[src/rtl/multdiv_seq.sv]
// Sequential signed 32-bit multiply (radix-2 Booth) and divide (restoring, on magnitudes)
// that borrows one external adder for every add, subtract and negate it needs.
module multdiv_seq (
  input  logic        clock,
  input  logic        reset_n,
  input  logic [31:0] data_operandA,
  input  logic [31:0] data_operandB,
  input  logic        ctrl_MULT,
  input  logic        ctrl_DIV,
  output logic [31:0] data_result,
  output logic        data_exception,
  output logic        data_resultRDY,
  output logic        busy,
  output logic [31:0] add_x,
  output logic [31:0] add_y,
  output logic        add_cin,
  input  logic [31:0] add_sum,
  input  logic        add_cout,
  output logic [2:0]  o_dbg_state
);

  // Handshake: ctrl_MULT/ctrl_DIV are single-cycle start strobes that are accepted
  // unconditionally (aborting any operation in flight). data_resultRDY is a one-cycle
  // pulse with data_result/data_exception valid; there is no back-pressure.
  typedef enum logic [2:0] {
    S_IDLE, S_M_ITER, S_D_NEGA, S_D_NEGB, S_D_ITER, S_D_NEGQ, S_DONE
  } state_t;

  state_t      r_state, w_next;
  logic [64:0] r_p;
  logic [31:0] r_a, r_b, r_q, r_r;
  logic [31:0] r_result;
  logic [4:0]  r_cnt;
  logic        r_sign, r_dz, r_mul, r_exc, r_rdy, r_clr;

  logic        w_start;
  logic [32:0] w_sum33;
  logic [31:0] w_rsh;
  logic        w_ovf;
  logic [31:0] w_add_x, w_add_y;
  logic        w_add_cin;

  assign w_start = ctrl_MULT | ctrl_DIV;
  assign w_sum33 = {w_add_x[31] ^ w_add_y[31] ^ add_cout, add_sum};
  assign w_rsh   = {r_r[30:0], r_q[31]};
  // Product fits in 32 signed bits only if bits 64..32 are all copies of the sign.
  assign w_ovf   = ~((&r_p[64:32]) | ~(|r_p[64:32]));

  always_ff @(posedge clock) begin
    if (!reset_n) r_state <= S_IDLE;
    else          r_state <= w_next;
  end

  always_comb begin
    w_next = r_state;
    if (ctrl_MULT)     w_next = S_M_ITER;
    else if (ctrl_DIV) w_next = S_D_NEGA;
    else begin
      case (r_state)
        S_M_ITER: if (r_cnt == 5'd31) w_next = S_DONE;
        S_D_NEGA: w_next = S_D_NEGB;
        S_D_NEGB: w_next = S_D_ITER;
        S_D_ITER: if (r_cnt == 5'd31) w_next = S_D_NEGQ;
        S_D_NEGQ: w_next = S_DONE;
        S_DONE:   w_next = S_IDLE;
        default:  w_next = S_IDLE;
      endcase
    end
  end

  // Adder operands come from registered state only, so the loop through the
  // external adder is a single combinational pass per cycle.
  always_comb begin
    w_add_x   = 32'd0;
    w_add_y   = 32'd0;
    w_add_cin = 1'b0;
    case (r_state)
      S_M_ITER: begin
        w_add_x = r_p[64:33];
        case (r_p[1:0])
          2'b01:   w_add_y = r_a;
          2'b10: begin
            w_add_y   = ~r_a;
            w_add_cin = 1'b1;
          end
          default: w_add_y = 32'd0;
        endcase
      end
      S_D_NEGA: begin
        w_add_x   = ~r_q;
        w_add_cin = 1'b1;
      end
      S_D_NEGB: begin
        w_add_x   = ~r_b;
        w_add_cin = 1'b1;
      end
      S_D_ITER: begin
        w_add_x   = w_rsh;
        w_add_y   = ~r_b;
        w_add_cin = 1'b1;
      end
      S_D_NEGQ: begin
        w_add_x   = ~r_q;
        w_add_cin = 1'b1;
      end
      default: ;
    endcase
  end

  always_ff @(posedge clock) begin
    if (!reset_n) begin
      r_p      <= 65'd0;
      r_a      <= 32'd0;
      r_b      <= 32'd0;
      r_q      <= 32'd0;
      r_r      <= 32'd0;
      r_cnt    <= 5'd0;
      r_sign   <= 1'b0;
      r_dz     <= 1'b0;
      r_mul    <= 1'b0;
      r_result <= 32'd0;
      r_exc    <= 1'b0;
      r_rdy    <= 1'b0;
      r_clr    <= 1'b0;
    end else begin
      r_rdy <= 1'b0;
      r_clr <= 1'b0;
      if (r_clr) begin
        r_result <= 32'd0;
        r_exc    <= 1'b0;
      end
      // The finishing operation still reports even if a new start lands on this edge.
      if (r_state == S_DONE) begin
        r_rdy <= 1'b1;
        if (r_mul) begin
          r_result <= r_p[32:1];
          r_exc    <= w_ovf;
        end else begin
          r_result <= r_dz ? 32'd0 : r_q;
          r_exc    <= r_dz;
        end
      end
      if (w_start) begin
        r_a    <= data_operandA;
        r_b    <= data_operandB;
        r_q    <= data_operandA;
        r_r    <= 32'd0;
        r_p    <= {32'd0, data_operandB, 1'b0};
        r_sign <= data_operandA[31] ^ data_operandB[31];
        r_dz   <= (data_operandB == 32'd0);
        r_mul  <= ctrl_MULT;
        r_cnt  <= 5'd0;
        r_clr  <= 1'b1;
      end else begin
        case (r_state)
          S_M_ITER: begin
            r_p   <= {w_sum33[32], w_sum33[31:0], r_p[32:1]};
            r_cnt <= r_cnt + 5'd1;
          end
          S_D_NEGA: if (r_q[31]) r_q <= add_sum;
          S_D_NEGB: if (r_b[31]) r_b <= add_sum;
          S_D_ITER: begin
            if (add_cout) begin
              r_r <= add_sum;
              r_q <= {r_q[30:0], 1'b1};
            end else begin
              r_r <= w_rsh;
              r_q <= {r_q[30:0], 1'b0};
            end
            r_cnt <= r_cnt + 5'd1;
          end
          S_D_NEGQ: if (r_sign) r_q <= add_sum;
          default: ;
        endcase
      end
    end
  end

  assign add_x          = w_add_x;
  assign add_y          = w_add_y;
  assign add_cin        = w_add_cin;
  assign data_result    = r_result;
  assign data_exception = r_exc;
  assign data_resultRDY = r_rdy;
  assign busy           = (r_state != S_IDLE);
  assign o_dbg_state    = r_state;

endmodule

[config.mk]
export PLATFORM = asap7
export DESIGN_NAME = multdiv_seq
export DESIGN_NICKNAME = d
export VERILOG_FILES = /design/src/rtl/multdiv_seq.sv
export SDC_FILE = /design/constraint.sdc
export NUM_CORES = 1
export LEC_CHECK = 0
export ABC_AREA = 1
export BUFFER_PORTS_ARGS = -buffer_cell BUFx4_ASAP7_75t_R
export CORE_MARGIN = 1
export CORE_UTILIZATION = 59
export CORNER = TC
export CTS_CLUSTER_SIZE = 25
export DETAILED_ROUTE_END_ITERATION = 12
export GPL_TIMING_DRIVEN = 0
export PLACE_DENSITY_LB_ADDON = 0.2
export REMOVE_ABC_BUFFERS = 1
export SKIP_CTS_REPAIR_TIMING = 1
export SYNTH_ARGS = -nofsm -noshare
export SYNTH_HDL_FRONTEND = slang
export SYNTH_SLANG_ARGS = --single-unit
[constraint.sdc]
# times in ps, capacitances in fF
create_clock -name clock -period 320 [get_ports clock]
set_input_delay 48 -clock clock [delete_from_list [all_inputs] [get_ports clock]]
set_output_delay 48 -clock clock [all_outputs]
set_load 10 [all_outputs]
==> results of run 1 <==
==> sequential cells by signal, indices dropped and copies added, names as in the netlist <==
name	count
data_exception	1
data_result	32
data_resultRDY	1
o_dbg_state	3
r_a	32
r_b	32
r_clr	1
r_cnt	5
r_dz	1
r_mul	1
r_p	65
r_q	32
r_r	31
r_sign	1
==> worst min-delay path: cells and delay by family <==
kind | cells | cell delay, ps
buffers and inverters | 2 | 34
AO/OA/AOI/OAI | 1 | 25
AND/OR/NAND/NOR | 1 | 14
==> power breakdown <==
| group | leakage, nW | switching [mW] | total (mW) | internal (mW) |
|---|---|---|---|---|
| combinational | 189 | 0.305 | 0.553 | 0.248 |
| sequential | 53.5 | 0.0282 | 0.955 | 0.926 |
| clock | 8.44 | 0.316 | 0.688 | 0.372 |
==> cells in the final DEF (no fill, tap or decap), types with 6 or more instances in the layout <==
| cell type | count |
|---|---|
| DFFHQNx1 | 232 |
| BUFx12f | 11 |
| BUFx8 | 26 |
| NOR3x1 | 6 |
| AND2x2 | 85 |
| OA211x2 | 71 |
| OR4x1 | 9 |
| NOR2x2 | 6 |
| AO22x1 | 30 |
| DFFHQNx2 | 6 |
| BUFx4 | 178 |
| AO21x1 | 197 |
| NAND2x1 | 220 |
| OAI21x1 | 39 |
| AOI21x1 | 80 |
| BUFx6f | 59 |
| BUFx10 | 8 |
| OA21x2 | 85 |
| AND3x1 | 33 |
| OAI22x1 | 12 |
| NOR2x1 | 104 |
| OR3x1 | 25 |
| AO32x1 | 65 |
| INVx1 | 185 |
| AO221x1 | 32 |
| OR2x2 | 7 |
| BUFx3 | 52 |
| BUFx2 | 114 |
==> layout make-up <==
class,instances,area [sq um]
Clock buffer,45,6.474
Tap cell,136,3.966
Inverter,199,9.827
Multi-Input combinational cell,1131,113.6
Sequential cell,238,69.49
Timing Repair inverter,2,0.1458
Fill cell,1700,87.87
Timing Repair Buffer,418,46.71
==> final timing paths <==
check / start / endpoint / cells after the start
hold / removal: data_operandB[18] / r_p[19]$_SDFFE_PN0P_ / 4
setup / recovery: o_dbg_state[1]$_SDFFE_PP0P_ / add_x[19] / 9
hold reg to reg: r_cnt[3]$_SDFFE_PP0P_ / r_cnt[3]$_SDFFE_PP0P_ / 1
setup reg to reg: o_dbg_state[2]$_SDFFE_PP0P_ / r_q[15]$_SDFFE_PN0P_ / 9
==> metal layers <==
| layer | vias to the layer above | routed length (um) | GRT usage (%) |
|---|---|---|---|
| M4 | 240 | 926 | 3.867 |
| M1 | 6444 | - | - |
| M3 | 1641 | 3061 | 33.95 |
| M5 | 2 | 227 | 2.923 |
| M7 | - | 0 | 0 |
| M6 | 0 | 0 | 0 |
| M2 | 9503 | 1877 | 34.07 |
==> cells by family (layout without fill, tap and decap cells) <==
group / Yosys count / after routing
AOI/OAI and AO/OA: 620 / 622
xor gates and xnor gates: 2 / 2
buffers and inverters: 343 / 664
DFF: 238 / 238
and+or+nand+nor: 505 / 507
==> through the flow <==
stage          worst slack [ps]  total power [mW]  hold slack (ps)
2_1_floorplan            -498.2             1.291            48.46
3_3_place_gp             -806.0             1.429            54.80
3_5_place_dp             -229.7             1.450            54.22
4_1_cts                  -303.8             2.105           -23.12
5_1_grt                  -144.7             2.234           0.6002
6_report                 -136.1             2.195            4.987
==> flow_summary.toml, run 1 <==
[sta]
fin_skew_ps = 7.026
rsz0062_at_grt = "yes"
max_clock_freq_ghz = 2.192
slew_headroom_pct = 6.276
setup_slack_ps = -136.1
max_slew.worst_pin.slew_ps = 299.9
finalCritPeriodShare_pct = 142.5
hold_viol = 0
final_max_slew_viol_count = 0
fin_tns_setup_ps = -8514
finalCriticalPeriod_ps = 456.1
setup_viol = 97

[setup_path]
critPathKind = "reg -> out"
start_kind = "flip-flop"
crit_arrival_ps = 408
required_ps = 272
crit_slowest_cell = "DFFHQNx2"
crit_chain = "NAND2x2, NOR2x2, BUFx6f, INVx8, BUFx12f, BUFx12f, OAI22x1, AO221x1, BUFx6f"
r2r_slack_ps = -28
cp_num_buf_inv = 5
path_delay_family = "buffers and inverters"
end_kind = "output pin"
crit_fanout = 7
max_stage_delay_ps = 75

[synth]
synthTopCellsByArea = "DFFHQNx1, NAND2x1, AO21x1"
synthAdderAreaFrac_pct = 0
synth_common_cells = "DFFHQNx1, NAND2x1, AO21x1, INVx1, BUFx2"
netlist_instances = 1708
ys_seq_area_share_pct = 34.45
async_flop_share_pct = 0
syn_area_per_cell_sq_um = 0.1179
synthXorXnorAreaFrac_pct = 0.1592
synth-simple-area-share_pct = 22.32
yosys_warnings = 1
synth_comb_area_leader = "compound AO/OA/AOI/OAI gates"
synth-compound-area-share_pct = 33.32
synth_seq_cells = 238
synth_most_common_cell = "DFFHQNx1"
netlist_area_sq_um = 201.4
synth_cell_types = 32
synth_top_area_share_pct = 34.45
yosys_most_used_dff = "DFFHQNx1"
synth_top_cell_by_area = "DFFHQNx1"

[floorplanning]
coreArea_sq_um = 338.1
ioPinCount = 204
start_util_pct = 59.58
core.rowCount = 68
die_h_um = 20.48
fp.dieW_um = 20.48
die-area_sq_um = 419.3

[finish]
fin_nets = 2120
area_growth_pct = 24.21
final_util_pct = 74.01
stdcell_count = 2169
final_area_sq_um = 250.2
diodes = 0
layout-drive-gt1-share_pct = 37.43

[clock_tree]
root_buffer = "BUFx4"
htree_levels = 1
cts_tree = "done"
insertion_delay_ps = 102
cts_buffers = 29
cts_buffer_depth = 3
cts_sinks = 238
clk_pin_slew_ps = 17

[routing]
drc = 0
via_per_inst = 8.220
vias = 17830
drt_pass1_iterations = 4
routed_wl_um = 6093
ant_nets = 0
drt_iter0_drc = 488
avgRoutedWirePerCell_um = 2.809

[status]
outcome = "complete, but fails checks"
violations = "negative setup slack"

[grt]
grt_pass1_wl_um = 8087
grt_pass1_vias = 14960
grt-ovfl-total = 0
track_usage_pct = 15.49
grt_max_degree = 124

[placed_design]
dp.cells = 1935
placed_cell_area_sq_um = 222.9
place_congestion = 0.5614
io_buffers = 203
place_hpwl_um = 3636

[pwr]
peakVddDrop_uv = 3592
power.leakage_nw = 250.9
power_density_nw_per_um2 = 8772

[run]
cap_violations = 0

[min_path]
holdCritPathClass = "in -> reg"
Note: power is estimated with default switching activity, not from simulation.
==> inputs of run 2 (changes only) <==
CORE_UTILIZATION = 30   (was 59)
==> flow_summary.toml, run 2 (synthesis gave the netlist of run 1 again) <==
[status]
outcome = "complete, but fails checks"
violations = "negative setup slack"

[grt]
grt_max_degree = 124
grt_pass1_vias = 15070
grt-ovfl-total = 0
grt_pass1_wl_um = 9732
track_usage_pct = 10.45

[sta]
final_max_slew_viol_count = 0
timing.hold.ws_ps = 4.966
max_slew.worst_pin.slew_ps = 305.1
max_clock_freq_ghz = 2.302
setup_slack_ps = -114.5
slew_headroom_pct = 4.646
finalCritPeriodShare_pct = 135.8
finalCriticalPeriod_ps = 434.5
setup_viol = 158
hold_viol = 0
fin_tns_setup_ps = -9652
rsz0062_at_grt = "yes"
fin_skew_ps = 8.170

[setup_path]
max_stage_delay_ps = 72
crit_top_cell = "BUFx16f"
required_ps = 272
start_kind = "flip-flop"
crit_chain = "NAND2x2, NOR2x2, BUFx12f, INVx8, BUFx16f, BUFx16f, OAI22x1, AO221x1, BUFx6f"
crit_fanout = 7
reg2reg_to = "r_q[11]$_SDFFE_PN0P_"
critical_path_depth = 9
cp_num_buf_inv = 5
reg2reg_depth = 14
r2r_slack_ps = -50
path_delay_family = "buffers and inverters"
crit_arrival_ps = 386
reg2reg_from = "o_dbg_state[1]$_SDFFE_PP0P_"
crit_slowest_cell = "DFFHQNx2"
critPathKind = "reg -> out"
end_kind = "output pin"

[pwr]
pwr-share-seq_pct = 41.7
power_density_nw_per_um2 = 8719
power.leakage_nw = 283.1
p_total_mw = 2.289
combPwrFrac_pct = 25.9
power_switching_mw = 0.7001
switching_share_pct = 30.58
power.share.clock_pct = 32.5
internal_power_mw = 1.589
peakVddDrop_uv = 3520

[placed_design]
dp.cells = 2048
io_buffers = 203
place_congestion = 0.5509
place_hpwl_um = 4731

[clock_tree]
cts_sinks = 238
htree_levels = 1
clk_pin_slew_ps = 17
cts_buffer_depth = 3
insertion_delay_ps = 88
cts_buffers = 16
cts_tree = "done"
root_buffer = "BUFx8"

[floorplanning]
die_h_um = 27.91
start_util_pct = 30.36
die-area_sq_um = 779.1
ioPinCount = 204
core.rowCount = 95
coreArea_sq_um = 663.5
fp.dieW_um = 27.91

[routing]
routed_wl_um = 7735
drc = 0
drt_iter0_drc = 420
avgRoutedWirePerCell_um = 3.442
via_per_inst = 7.998
ant_nets = 0
drt_pass1_iterations = 4
vias = 17970

[finish]
regMostFlops = "r_p"
stdcell_count = 2247
diodes = 0
final_cell_mix = "DFFHQNx1, NAND2x1, AO21x1"
largest_reg_flops = 65
fin_nets = 2101
layout-drive-gt1-share_pct = 37.03
area_growth_pct = 30.34
final_common_cell = "DFFHQNx1"
final_util_pct = 39.57

[min_path]
hp-start = "add_sum[5]"
holdCritPathClass = "in -> reg"
whs_endpoint = "r_p[37]$_SDFFE_PP0P_"
hold_depth = 2

[run]
cap_violations = 0
[run 2: cell types whose count changed in the layout (fill, tap and decap cells not counted), moves of 4 or more]
cell	previous run	this run
BUFx16f	5	25
NAND2x1	220	214
BUFx10	8	12
BUFx6f	59	103
BUFx4	178	143
BUFx8	26	8
NAND2x2	4	10
INVx3	2	7
BUFx4f	4	10
BUFx12f	11	31
BUFx3	52	96
BUFx2	114	7
[run 2: stage by stage]
step | setup slack (ps) | cell area [sq um]
3_5_place_dp | -305.2 | 229.0
2_1_floorplan | -498.2 | 190.6
6_report | -114.5 | 262.6
4_1_cts | -238.5 | 235.5
5_1_grt | -129.8 | 262.6
3_3_place_gp | -900.9 | 218.3
[run 2: power groups by stage]
stage / clock network, mW / registers (mW) / logic [mW]
finish: 0.743 / 0.954 / 0.592
global route: 0.773 / 0.954 / 0.611
CTS: 0.747 / 0.958 / 0.493
detailed placement: 0 / 0.986 / 0.491
global placement: 0 / 0.990 / 0.459
floorplan: 0 / 0.982 / 0.308
[run 2: worst max path at each step]
stage,from,to,slack [ps]
floorplan,o_dbg_state[1]$_SDFFE_PP0P_,add_x[16],-498
global placement,o_dbg_state[1]$_SDFFE_PP0P_,add_x[22],-901
detailed placement,ctrl_MULT,r_p[27]$_SDFFE_PN0P_,-305
CTS,o_dbg_state[1]$_SDFFE_PP0P_,add_x[22],-239
global route,o_dbg_state[2]$_SDFFE_PP0P_,add_x[22],-130
finish,o_dbg_state[2]$_SDFFE_PP0P_,add_x[31],-114
[run 2: cell type report]
| type | instances | area, sq um |
|---|---|---|
| multi-input combinational | 1128 | 113.9 |
| fill | 3407 | 400.9 |
| timing repair buffer | 416 | 55.51 |
| clock inverter | 4 | 0.5686 |
| sequential | 238 | 69.52 |
| inverter | 199 | 10.09 |
| tap | 238 | 6.940 |
| timing repair inverter | 1 | 0.1166 |
| clock buffer | 23 | 5.934 |
[run 2: routing by layer]
layer | wire, um | GRT usage (%) | vias to the layer above
M1 | - | - | 6395
M2 | 2952 | 25.07 | 10110
M5 | 212 | 1.762 | 6
M7 | 18 | 0 | -
M3 | 3783 | 21.61 | 1255
M4 | 762 | 2.226 | 205
M6 | 6 | 0 | 4
